File: src/rtl/display_pkg.sv
// Shared constants for the multiplexed seven-segment display: segment table
// (g..a, active-low) and output polarity values.
package display_pkg;

  localparam logic [6:0] SEG_BLANK = 7'h7F;

  localparam logic AN_ON   = 1'b0;
  localparam logic AN_OFF  = 1'b1;
  localparam logic DP_ON   = 1'b0;
  localparam logic DP_OFF  = 1'b1;

  localparam logic [6:0] SEG_TABLE [16] = '{
    7'h40, 7'h79, 7'h24, 7'h30,
    7'h19, 7'h12, 7'h02, 7'h78,
    7'h00, 7'h10, 7'h08, 7'h03,
    7'h46, 7'h21, 7'h06, 7'h0E
  };

endpackage

File: src/rtl/seg_decoder.sv
// Hex nibble to active-low seven-segment pattern (g..a), purely combinational.
module seg_decoder
  import display_pkg::*;
(
  input  logic [3:0] nibble,
  output logic [6:0] seg
);

  assign seg = SEG_TABLE[nibble];

endmodule

File: src/rtl/multi_digit_display.sv
// Time-multiplexed hex display driver with double-buffered digit data,
// leading-zero suppression and per-slot PWM brightness.
module multi_digit_display
  import display_pkg::*;
#(
  parameter int NUM_DIGITS  = 8,
  parameter int REFRESH_DIV = 100000,
  parameter int BRIGHT_W    = 4
) (
  input  logic                    Clock,
  input  logic                    Reset,
  input  logic [4*NUM_DIGITS-1:0] digits,
  input  logic [NUM_DIGITS-1:0]   dp_in,
  input  logic [NUM_DIGITS-1:0]   blank_in,
  input  logic                    load,
  input  logic                    lz_suppress,
  input  logic [BRIGHT_W-1:0]     brightness,
  output logic [NUM_DIGITS-1:0]   AN,
  output logic [6:0]              CA,
  output logic                    DP,
  output logic                    frame_done
);

  localparam int PW = $clog2(REFRESH_DIV);
  localparam int SW = $clog2(NUM_DIGITS);
  localparam logic [31:0] STEP = 32'(REFRESH_DIV >> BRIGHT_W);

  logic [PW-1:0] prescaler;
  logic [SW-1:0] slot;
  logic          presc_wrap;
  logic          frame_edge;

  logic [4*NUM_DIGITS-1:0] pend_digits, act_digits;
  logic [NUM_DIGITS-1:0]   pend_dp, act_dp;
  logic [NUM_DIGITS-1:0]   pend_blank, act_blank;

  logic [NUM_DIGITS-1:0] lz_mask;
  logic                  lz_chain;
  logic [3:0]            cur_nib;
  logic                  cur_dp, cur_blank, cur_lz;
  logic [6:0]            dec_seg;
  logic [31:0]           on_lim;
  logic [NUM_DIGITS-1:0] an_next;
  logic [6:0]            ca_next;
  logic                  dp_next;

  assign presc_wrap = (prescaler == PW'(REFRESH_DIV - 1));
  assign frame_edge = presc_wrap && (slot == SW'(NUM_DIGITS - 1));
  assign frame_done = frame_edge & ~Reset;

  // Suppression runs from the most significant digit down and stops at the
  // first nonzero nibble or set decimal point; digit 0 is never suppressed.
  always_comb begin
    lz_chain = 1'b1;
    lz_mask  = '0;
    for (int i = NUM_DIGITS - 1; i >= 1; i--) begin
      lz_chain   = lz_chain & lz_suppress & (act_digits[4*i +: 4] == 4'h0) & ~act_dp[i];
      lz_mask[i] = lz_chain;
    end
  end

  always_comb begin
    cur_nib   = '0;
    cur_dp    = 1'b0;
    cur_blank = 1'b0;
    cur_lz    = 1'b0;
    for (int i = 0; i < NUM_DIGITS; i++) begin
      if (slot == SW'(i)) begin
        cur_nib   = act_digits[4*i +: 4];
        cur_dp    = act_dp[i];
        cur_blank = act_blank[i];
        cur_lz    = lz_mask[i];
      end
    end
  end

  seg_decoder u_seg_decoder (
    .nibble (cur_nib),
    .seg    (dec_seg)
  );

  assign on_lim = (32'(brightness) + 32'd1) * STEP;

  always_comb begin
    an_next = {NUM_DIGITS{AN_OFF}};
    if (32'(prescaler) < on_lim) an_next[slot] = AN_ON;
    if (cur_blank || cur_lz) begin
      ca_next = SEG_BLANK;
      dp_next = DP_OFF;
    end else begin
      ca_next = dec_seg;
      dp_next = cur_dp ? DP_ON : DP_OFF;
    end
  end

  always_ff @(posedge Clock) begin
    if (Reset) begin
      prescaler   <= '0;
      slot        <= '0;
      pend_digits <= '0;
      pend_dp     <= '0;
      pend_blank  <= '0;
      act_digits  <= '0;
      act_dp      <= '0;
      act_blank   <= '0;
      AN          <= {NUM_DIGITS{AN_OFF}};
      CA          <= SEG_BLANK;
      DP          <= DP_OFF;
    end else begin
      prescaler <= presc_wrap ? '0 : prescaler + PW'(1);
      if (presc_wrap) slot <= (slot == SW'(NUM_DIGITS - 1)) ? '0 : slot + SW'(1);
      if (load) begin
        pend_digits <= digits;
        pend_dp     <= dp_in;
        pend_blank  <= blank_in;
      end
      // A load on the boundary cycle lands in pending only; active takes the old pending.
      if (frame_edge) begin
        act_digits <= pend_digits;
        act_dp     <= pend_dp;
        act_blank  <= pend_blank;
      end
      AN <= an_next;
      CA <= ca_next;
      DP <= dp_next;
    end
  end

endmodule

File: config.mk
export PLATFORM = asap7
export DESIGN_NAME = multi_digit_display
export DESIGN_NICKNAME = d
export VERILOG_FILES = /design/src/rtl/display_pkg.sv /design/src/rtl/seg_decoder.sv /design/src/rtl/multi_digit_display.sv
export SDC_FILE = /design/constraint.sdc
export NUM_CORES = 1
export LEC_CHECK = 0
export ABC_CLOCK_PERIOD_IN_PS = 1640
export BUFFER_PORTS_ARGS = -buffer_cell BUFx2_ASAP7_75t_R
export CAP_MARGIN = 40
export CORE_MARGIN = 1.5
export CORE_UTILIZATION = 60
export CORNER = WC
export DETAILED_ROUTE_END_ITERATION = 7
export GPL_TIMING_DRIVEN = 0
export PLACE_DENSITY = 0.86
export SYNTH_ARGS = -nofsm -noshare
export SYNTH_HDL_FRONTEND = slang
export SYNTH_SLANG_ARGS = --single-unit
File: constraint.sdc
# times in ps, capacitances in fF
create_clock -name Clock -period 1640 [get_ports Clock]
set_input_delay 164 -clock Clock [delete_from_list [all_inputs] [get_ports Clock]]
set_output_delay 164 -clock Clock [all_outputs]
set_load 1 [all_outputs]
# == After elaboration in Yosys (flattened, before gate mapping) ==
# Memory sizes are Yosys's and may differ from the RTL's. A register that Yosys moved wholly into a read port is not among the register bits.
# Index checks and enable logic that the tools add are counted.
# op_classes
n_mul,1
reduce_logical,14
n_lt_le_gt_ge,3
addsub,3
n_eq_ne,8
bitwise,32
muxes,35
# op_table
op,n
4-bit two-way mux,8
4-bit zero test,7
1-bit two-way mux,25
1-bit AND,21
17-bit by 18-bit less-than comparator with 1-bit output,1
"17-bit by 1-bit adder with 17-bit output, second input constant",1
"17-bit equality test, second input constant",1
"5-bit by 12-bit multiplier with 17-bit output, second input constant",1
"3-bit equality test, second input constant",4
1-bit NOT,9
8-bit NOT,1
"3-bit by 2-bit equality test with 1-bit output, second input constant",2
2-bit OR reduction,3
"4-bit by 1-bit adder with 5-bit output, second input constant",1
4-bit NOT with 5-bit output,1
"3-bit by 4-bit less-than comparator with 1-bit output, second input constant",1
"3-bit by 1-bit adder with 3-bit output, second input constant",1
1-bit demux with 3-bit select,1
"3-bit by 1-bit equality test with 1-bit output, second input constant",1
"3-bit by 1-bit greater-or-equal comparator with 1-bit output, second input constant",1
3-bit zero test,1
3-bit two-way mux,1
1-bit logical AND,2
1-bit logical OR,1
# totals
in_bits,56
register_bits,125
word_cells,107
memories,1
mem_bits_ro,112
output_inout_bits,17
# memory_table
name,depth,width,rd,rd_ports_with_merged_regs,wr,line_no,rtl
(no name shown),16,7,1,1,0,seg_decoder.sv:9,assign seg = SEG_TABLE[nibble];

# == Longest topological paths before layout ==
# Gate-level depths: netlist of run 1.
# logic_depth
ltp_word,30
mapped_depth,10
ltp_nobuf,7

# == By module ==
# Synthesis of run 1 repeated with hierarchy kept, for this count alone.
# unflattened
cells_unflattened,733
hier_area_um2,98.328
# modules_own_cells
mod,area_per_inst_um2,n_inst,cells_per_inst,seq_area_each_um2
multi_digit_display,95.324,1,702,38.491
seg_decoder,3.003,1,31,0.000

# == Worst setup path before layout of run 1 ==
# OpenSTA, ideal clock, no wires.
# synth_path
kind,input port to flip-flop
start,in brightness[1]
end,reg AN[0]
stages,9
t_required_ps,1630.8
path_slack_ps,1063.1
t_arrival_ps,567.7
n_path_buf,2
setup_time_ps,9.2
path_cell_list,BUFx2 > XNOR2x2 > AND3x1 > AO221x1 > AO222x2 > AND4x1 > OA211x2 > BUFx2 > AO21x1
# synth_via
elab_chain_cells,5
# synth_rtl
element,line_no,rtl
"start, declared",multi_digit_display.sv:17,"input logic [BRIGHT_W-1:0] brightness,"
4-bit by 1-bit adder with 5-bit output,multi_digit_display.sv:82,assign on_lim = (32'(brightness) + 32'd1) * STEP;
5-bit by 12-bit multiplier with 17-bit output,multi_digit_display.sv:82,
17-bit by 18-bit less-than comparator with 1-bit output,multi_digit_display.sv:86,if (32'(prescaler) < on_lim) an_next[slot] = AN_ON;
1-bit NOT (no line),-,
2-bit OR reduction (no line),-,
"end signal, assigned",multi_digit_display.sv:106,AN <= {NUM_DIGITS{AN_OFF}};
"end signal, assigned",multi_digit_display.sv:123,AN <= an_next;
"end, declared",multi_digit_display.sv:18,"output logic [NUM_DIGITS-1:0] AN,"
# No other way between the ends.
# A chain may end at the register's enable or synchronous reset.

# == Worst setup path after layout of run 1 ==
# layout_path
start,reg prescaler[2]
end,out frame_done
# layout_via
elab_chain_cells,3
# layout_rtl
element,line_no,rtl
"start, declared",multi_digit_display.sv:28,logic [PW-1:0] prescaler;
"start signal, assigned",multi_digit_display.sv:110,prescaler <= presc_wrap ? '0 : prescaler + PW'(1);
17-bit equality test,multi_digit_display.sv:47,assign presc_wrap = (prescaler == PW'(REFRESH_DIV - 1));
1-bit logical AND,multi_digit_display.sv:48,assign frame_edge = presc_wrap && (slot == SW'(NUM_DIGITS - 1));
1-bit AND,multi_digit_display.sv:49,assign frame_done = frame_edge & ~Reset;
"end, declared",multi_digit_display.sv:21,output logic frame_done
# No other way between the ends.

==> impl_metrics.ini, run 1 <==
[critical_path]
cp.arrival_ps = 525
path_max_fanout = 6
cp-start-kind = flip-flop
endpoint_kind = output port
required_ps = 1476
critPathKind = flip-flop to output port
critPathMaxStageDelay_ps = 106
path_cells = OR5x1, INVx1, AND4x1, AND4x1, BUFx2
cp.buffers_inverters = 2
slowest_stage = DFFHQNx1
crit_family = simple AND/OR/NAND/NOR gates
crit_top_cell = AND4x1

[synth]
synth_seq_area_share_pct = 40.0
synthXorXnorAreaFrac_pct = 2.18
ys_seq_elements = 132
ys.warnings.count = 1
netlist_area_um2 = 96.2
synth_comb_area_leader = compound AO/OA/AOI/OAI gates
synth.net_count = 782
synth_compound_area_share_pct = 26.4
synth_cell_types = 38
synth-simple-area-share_pct = 20.8
synthCells = 726
avgSynthCellArea_um2 = 0.132
yosys.area_share.adder_pct = 0.682

[timing]
hold_viol_final = 0
min_period_ps = 689
maxSlewViolCount = 0
relSlewSlack_pct = 61.1
tightest_slew_ps = 124
setup_ws_ps = 951
finClkSkew_ps = 8.93
setup_viol_count_final = 0
finalCritPeriodShare_pct = 42.0
fin_setup_tns_ps = 0
fmax_mhz = 1450
rsz0062_at_grt = no

[detailed_routing]
first_pass_iters = 4
drcViolationCount = 0
drtIter0Drc = 167
avgRoutedWirePerCell_um = 2.08
wl_m2_um = 660
route.m3.wl_um = 979
vias = 7012
wl_um = 1910
postRouteAntennaNets = 0
routed-wl-m4_um = 183
avgViaCountPerCell = 7.64

[floorplan]
row_count = 46
dieHeight_um = 15.7
io_pins = 73
start_util_pct = 61.3
core_area_um2 = 157
fp.dieW_um = 15.7
fp.dieArea_um2 = 245

[final_layout]
fillerInstances = 754
final_nets = 870
diodes = 0
drive_above_1_share_pct = 41.3
layout_common_cells = 177 x BUFx2, 132 x DFFHQNx1, 76 x NAND2x1, 58 x OA211x2, 49 x OAI22x1
final_common_cell = BUFx2
final_area_um2 = 109
syn2layout_area_growth_pct = 13.7
final_core_util_pct = 69.7

[clock_network]
postCtsHoldBufs = 0
clock_latency_ps = 125
cts-htree-levels = 4
cts.sinks = 132
cts_buffers = 17
clockBufferDepth = 2
path_clk_slew_ps = 22
cts_tree = built
clockRootBuffer = BUFx4
cts_resized = 0
postCtsSetupBuffers = 0

[flow_run]
drv_cap = 0

[place]
port_buffers = 69
post-place-ws_ps = 1020
place_hpwl_um = 1490
gp_congestion = 0.648
placedInstanceArea_um2 = 104

[grt]
grt_start_max_net_pins = 17
grt.overflow.total = 0
use_m3_pct = 20.3
grt.busiest_layer = M3
grt_pass1_vias = 6473
grtUsageTotal_pct = 9.38
grt_use_m2_pct = 18.9
grt_pass1_wl_um = 3040
m4_usage_pct = 2.77

[power_and_ir_drop]
ir_drop_v = 0.000547
p_leak_nw = 1370
powerDensity_nw_per_um2 = 1620
finalPower_mw = 0.177

[status]
status = finished clean

[min_path]
worstHoldPathType = flip-flop to flip-flop
==> sequential cells by signal, summed over array words and instances, names as in the netlist <==
name	count
AN	8
CA	7
DP	1
act_blank	8
act_digits	32
act_dp	8
pend_blank	8
pend_digits	32
pend_dp	8
prescaler	17
slot	3
==> final cells by class <==
class	count	area [um^2]	share of cell area, %
Multi-Input combinational cell	445	48.1	44.0
Buffer	104	7.58	6.94
Clock inverter	5	0.394	0.360
Tap cell	92	2.68	2.45
Timing Repair Buffer	69	5.03	4.60
Sequential cell	132	38.5	35.2
Inverter	45	2.00	1.83
Clock buffer	26	5.06	4.63
==> through the flow <==
| stage | cells | hold WS, ps |
|---|---|---|
| final | 918 | 74.3 |
| after global routing | 918 | 73.5 |
| after CTS | 918 | 75.3 |
| after detailed placement | 887 | 76.8 |
| after global placement | 887 | 77.7 |
| after floorplan | 726 | 73.3 |
==> metal layers <==
layer / up-vias / share of wire, %
M3: 469 / 51
M2: 3729 / 35
M1: 2725 / -
M5: 0 / 4.3
M6: 0 / 0
M7: - / 0
M4: 89 / 9.6
==> kinds of logic (layout without fill, tap and decap cells) <==
logic type,count (synthesis),count (layout)
and+or+nand+nor,220,220
adders and majority gates,5,5
AOI/OAI and AO/OA,207,207
xor gates and xnor gates,13,13
DFF,132,132
buffers and inverters,149,249
==> path summary, 6_finish.rpt <==
kind,startpoint,end,slack (ps),cells past startpoint
max,prescaler[2],frame_done,951,5
max reg2reg,prescaler[2],act_digits[12],1034,8
min reg2reg,pend_blank[1],act_blank[1],74,1
min,pend_blank[1],act_blank[1],74,1
==> power by group <==
| part | total, mW | switching (mW) | internal, mW |
|---|---|---|---|
| Sequential | 0.0797 | 0.00204 | 0.0773 |
| Combinational | 0.0176 | 0.00755 | 0.00919 |
| Clock | 0.0795 | 0.0285 | 0.0509 |
| Total | 0.177 | 0.0381 | 0.137 |
==> Yosys cell counts <==
cell,n,area (um^2)
AOI21x1,4,0.467
DFFHQNx1,132,38.5
OR3x1,25,2.19
AO21x1,46,4.02
AOI211x1,1,0.175
AOI221x1,1,0.204
MAJx2,5,0.656
AND4x1,14,1.43
XOR2x2,3,0.481
OR4x1,13,1.33
OA222x2,2,0.350
XNOR2x2,9,1.44
NOR2x1,17,1.49
NOR3x1,1,0.160
AO222x2,4,0.700
OR2x2,15,1.31
OA31x2,2,0.437
INVx2,2,0.117
OA21x2,10,1.02
OR5x1,4,0.467
AO32x1,4,0.467
AND3x1,29,2.54
AO22x1,2,0.262
NAND3x1,1,0.160
AO211x2,1,0.233
INVx1,43,1.88
OA22x2,2,0.292
AO221x1,10,1.46
AO33x2,1,0.146
AND5x1,3,0.350
OAI22x1,49,7.14
BUFx2,104,7.58
OA33x2,1,0.146
AND2x2,22,1.92
OA211x2,58,6.77
OAI21x1,9,1.05
NAND2x1,76,6.65
XNOR2x1,1,0.175
No activity file was read; power rests on OpenSTA's default activity.
==> run 2: changes to the inputs <==
--- a/config.mk
+++ b/config.mk
@@ -5,15 +5,15 @@
 export SDC_FILE = /design/constraint.sdc
 export NUM_CORES = 1
 export LEC_CHECK = 0
-export ABC_CLOCK_PERIOD_IN_PS = 1640
+export ABC_CLOCK_PERIOD_IN_PS = 630
 export BUFFER_PORTS_ARGS = -buffer_cell BUFx2_ASAP7_75t_R
 export CAP_MARGIN = 40
 export CORE_MARGIN = 1.5
-export CORE_UTILIZATION = 60
+export CORE_UTILIZATION = 54
 export CORNER = WC
 export DETAILED_ROUTE_END_ITERATION = 7
 export GPL_TIMING_DRIVEN = 0
-export PLACE_DENSITY = 0.86
+export PLACE_DENSITY = 0.82
 export SYNTH_ARGS = -nofsm -noshare
 export SYNTH_HDL_FRONTEND = slang
 export SYNTH_SLANG_ARGS = --single-unit
==> constraint.sdc (replaced) <==
# times in ps, capacitances in fF
create_clock -name Clock -period 630 [get_ports Clock]
set_input_delay 63 -clock Clock [delete_from_list [all_inputs] [get_ports Clock]]
set_output_delay 63 -clock Clock [all_outputs]
set_load 1 [all_outputs]
==> run 2 against run 1 <==
Net effect: die area is 8.9% higher; combinational power rose to 2.5 times the previous value; global-route usage shrank 0.51 points; sequential share of layout area shrank 0.29 points; largest cell class unchanged; wire length grew 1.4%; worst setup slack worse by 930 ps; clock power rose to 2.9 times the previous value; count of clock-buffer cells in the layout fell by 2; design area grew 0.84%; core utilization shrank 5.6 points.
==> impl_metrics.ini, run 2 (synthesis gave the netlist of run 1 again) <==
[status]
status = finished clean

[critical_path]
required_ps = 722
path_cells = OR5x1, INVx1, AND4x1, INVx1, OR5x1, BUFx2, BUFx2, OAI22x1
cp-endpoint = act_digits[12]
slowest_stage = DFFHQNx1
endpoint_kind = flip-flop
path_max_fanout = 10
worstReg2RegStart = prescaler[2]
startpoint = prescaler[2]
cp-start-kind = flip-flop
r2r_cells = 8
rrSetupSlack_ps = 19
critPathMaxStageDelay_ps = 105
critPathKind = flip-flop to flip-flop
rr_endpoint = act_digits[12]
cp.arrival_ps = 703

[final_layout]
layout_common_cells = 176 x BUFx2, 132 x DFFHQNx1, 76 x NAND2x1, 58 x OA211x2, 49 x OAI22x1
diodes = 0
largestRegisters = act_digits: 32 flops, pend_digits: 32 flops, prescaler: 17 flops
final_nets = 872
syn2layout_area_growth_pct = 14.6
final_common_cell = BUFx2
drive_above_1_share_pct = 41.4
final_area_um2 = 110

[clock_network]
path_clk_slew_ps = 22
cts_tree = built
postCtsSetupBuffers = 0
cts_buffers = 17
cts_resized = 0
clockBufferDepth = 2
cts.sinks = 132
clockRootBuffer = BUFx4
clock_latency_ps = 124
cts-htree-levels = 4
postCtsHoldBufs = 2

[timing]
finClkSkew_ps = 9.27
fmax_mhz = 1640
setup_viol_count_final = 0
rsz0062_at_grt = no
fin_setup_tns_ps = 0
relSlewSlack_pct = 62.7
maxSlewViolCount = 0
hold_viol_final = 0
tightest_slew_ps = 120
min_period_ps = 611
finalCritPeriodShare_pct = 97.0

[grt]
grt.overflow.total = 0
grt_pass1_wl_um = 3120
grt_pass1_vias = 6640
grtUsageTotal_pct = 8.86
grt_start_max_net_pins = 17

[place]
gp_congestion = 0.637
port_buffers = 69
placedInstanceArea_um2 = 104
place_hpwl_um = 1510

[detailed_routing]
wl_m2_um = 677
routed-wl-m4_um = 176
drcViolationCount = 0
route.m3.wl_um = 998
vias = 7010
postRouteAntennaNets = 0
drtIter0Drc = 145
first_pass_iters = 4
avgViaCountPerCell = 7.59
wl_um = 1930
avgRoutedWirePerCell_um = 2.09

[power_and_ir_drop]
p_leak_nw = 1390
ir_drop_v = 0.00149
powerDensity_nw_per_um2 = 4360

[min_path]
worstHoldPathType = input port to flip-flop

[floorplan]
core_area_um2 = 172
start_util_pct = 55.9
io_pins = 73
fp.dieW_um = 16.3
dieHeight_um = 16.3
fp.dieArea_um2 = 267
row_count = 48

[flow_run]
drv_cap = 0
-- run 2: cell count changes in the layout (fill, tap and decap cells not counted) --
cell / change
BUFx24: +2
INVx5: +2
BUFx2: -1
BUFx10: -1
-- run 2: stage by stage --
| step | utilization, % | cells | total power [mW] | hold WS (ps) | setup WS, ps |
|---|---|---|---|---|---|
| 2_1_floorplan | - | 726 | 0.248 | 73.3 | 54.5 |
| 3_3_place_gp | 60.4 | 891 | 0.256 | 77.7 | 34.3 |
| 3_5_place_dp | 60.4 | 891 | 0.257 | 77.8 | 28.7 |
| 5_1_grt | 64.0 | 924 | 0.490 | 7.70 | 3.72 |
| 6_report | 64.0 | 924 | 0.480 | 15.3 | 19.1 |
| 4_1_cts | 64.0 | 924 | 0.481 | 11.4 | 21.8 |
-- run 2: how the worst min path moves through the flow --
stage,startpoint,endpoint,depth (start not counted)
floorplan,act_digits[2],act_digits[2],1
global placement,act_dp[1],act_dp[1],1
detailed placement,act_dp[1],act_dp[1],1
CTS,dp_in[6],pend_dp[6],3
global route,digits[6],pend_digits[6],3
finish,digits[6],pend_digits[6],3
-- run 2: cell type report --
class / instances / area (um^2)
well taps: 96 / 2.80
clock inverters: 7 / 0.598
clock buffers: 24 / 5.51
inverters: 45 / 2.00
plain buffers: 104 / 7.58
multi-input cells: 445 / 48.1
repair buffers: 71 / 5.18
fillers: 864 / 61.9
flip-flops and latches: 132 / 38.5
-- run 2: critical path: cells and delay by family (launching register included) --
| family | cells | cell delay, ps |
|---|---|---|
| AND/OR/NAND/NOR | 3 | 258 |
| buffers and inverters | 4 | 182 |
| flip-flops | 1 | 105 |
| AO/OA/AOI/OAI | 1 | 32 |
-- run 2: where the power goes --
part	total (mW)	leakage, nW	internal, mW	switching [mW]
clock network	0.229	126	0.150	0.0785
logic	0.0448	905	0.0241	0.0198
registers	0.207	360	0.201	0.00521
total	0.480	1390	0.375	0.104
-- run 2: layer usage --
| metal | GRT usage (%) | vias to the layer above |
|---|---|---|
| M5 | 3.10 | 2 |
| M6 | 0 | 0 |
| M3 | 19.0 | 467 |
| M1 | - | 2730 |
| M7 | 0 | - |
| M4 | 2.79 | 94 |
| M2 | 17.9 | 3717 |
==> run 3: changes to the inputs <==
==> constraint.sdc (replaced) <==
# times in ps, capacitances in fF
create_clock -name Clock -period 630 [get_ports Clock]
set_input_delay 94.5 -clock Clock [delete_from_list [all_inputs] [get_ports Clock]]
set_output_delay 94.5 -clock Clock [all_outputs]
set_load 1 [all_outputs]
==> run 3 against run 2 <==
Net effect: critical path type is now flip-flop to output port; critical path depth decreased by 3; non-clock buffer count increased by 4; combinational power is 1% higher; largest cell class unchanged; largest power group unchanged; count of clock-buffer cells in the layout is the same; core utilization grew 0.17 points; sequential share of layout area fell by 0.092 points; wire length up 0.67%; design area is 0.26% higher.
==> impl_metrics.ini, run 3 (synthesis gave the netlist of run 1 again) <==
[clock_network]
cts_buffers = 17
cts_tree = built
postCtsSetupBuffers = 0
clock_latency_ps = 124
cts_resized = 0
clockRootBuffer = BUFx4
clockBufferDepth = 2
postCtsHoldBufs = 0
cts-htree-levels = 4
cts.sinks = 132
path_clk_slew_ps = 22

[final_layout]
drive_above_1_share_pct = 41.7
seqCellArea_um2 = 38.5
final_nets = 876
final_core_util_pct = 64.2
largestRegisters = act_digits: 32 flops, pend_digits: 32 flops, prescaler: 17 flops
fillerInstances = 865
layout_common_cells = 180 x BUFx2, 132 x DFFHQNx1, 76 x NAND2x1, 58 x OA211x2, 49 x OAI22x1
diodes = 0
final_common_cell = BUFx2
multi_input_area_um2 = 48.1
syn2layout_area_growth_pct = 15.0

[power_and_ir_drop]
p_sw_share_pct = 21.6
ir_drop_v = 0.00147
power.share.combinational_pct = 9.4
p_leak_nw = 1400
p_int_mw = 0.376
powerDensity_nw_per_um2 = 4350
seqPwrFrac_pct = 43.0
p_switching_mw = 0.104
power_frac_clock_pct = 47.6

[timing]
min_period_ps = 617
maxSlewViolCount = 0
tightest_slew_ps = 123
hold_viol_final = 0
finClkSkew_ps = 9.10
fmax_mhz = 1620
fin_setup_tns_ps = 0
rsz0062_at_grt = no
relSlewSlack_pct = 61.5
finalCritPeriodShare_pct = 98.0
hold_ws_ps = 6.62
setup_viol_count_final = 0

[floorplan]
start_util_pct = 55.9
fp.dieArea_um2 = 267
row_count = 48
core_area_um2 = 172
dieHeight_um = 16.3
fp.dieW_um = 16.3
io_pins = 73

[critical_path]
endpoint_kind = output port
startpoint = prescaler[2]
path_cells = OR5x1, INVx1, AND4x1, AND4x1, BUFx2
cp-start-kind = flip-flop
slowest_stage = OR5x1
cp.arrival_ps = 523
crit_family = simple AND/OR/NAND/NOR gates
required_ps = 536
critPathKind = flip-flop to output port
crit_top_cell = AND4x1
worstReg2RegStart = prescaler[2]
critPathMaxStageDelay_ps = 103
cp.buffers_inverters = 2
path_max_fanout = 6

[grt]
grt_pass1_vias = 6632
grt_start_max_net_pins = 17
grt.overflow.total = 0
grtUsageTotal_pct = 8.86
grt_pass1_wl_um = 3110

[place]
place_hpwl_um = 1510
gp_congestion = 0.637
port_buffers = 69

[detailed_routing]
avgRoutedWirePerCell_um = 2.10
postRouteAntennaNets = 0
avgViaCountPerCell = 7.64
vias = 7092
drtIter0Drc = 152
first_pass_iters = 6
drcViolationCount = 0
wl_um = 1950

[flow_run]
drv_cap = 0

[min_path]
worstHoldPathType = input port to flip-flop
min_from = Reset

[status]
status = finished clean
-- run 3: power by group through the flow --
stage                     clock network [mW]  logic, mW  registers [mW]
final                                  0.229     0.0453           0.207
after floorplan                            0     0.0354           0.212
after global routing                   0.237     0.0471           0.207
after detailed placement                   0     0.0442           0.213
after CTS                              0.230     0.0444           0.207
after global placement                     0     0.0433           0.213
-- run 3: final timing paths --
kind,end,slack [ps],depth (start not counted)
max,frame_done,13,5
min,slot[2],7,2
max reg2reg,prescaler[16],27,7
min reg2reg,act_digits[27],74,1
-- run 3: final cells by class --
cell class | instances | area share (%)
buffer | 104 | 6.86
clock buffer | 24 | 4.99
clock inverter | 7 | 0.541
inverter | 45 | 1.81
multi-input combinational | 445 | 43.5
sequential | 132 | 34.8
tap | 96 | 2.53
timing repair buffer | 75 | 4.95
-- run 3: per-stage QoR --
step / setup WS, ps / instances / instance area, um^2 / power (mW)
2_1_floorplan: 54.5 / 726 / 96.2 / 0.248
3_3_place_gp: 34.3 / 891 / 104 / 0.256
3_5_place_dp: 28.7 / 891 / 104 / 0.257
4_1_cts: 8.86 / 922 / 110 / 0.481
5_1_grt: 0.859 / 928 / 111 / 0.491
6_report: 12.7 / 928 / 111 / 0.481
-- run 3: per-layer routing --
metal  GRT usage [%]  wire length, um
M7                 0                0
M6                 0                1
M5              3.21               87
M4              2.79              180
M3              19.0              999
M2              17.9              675
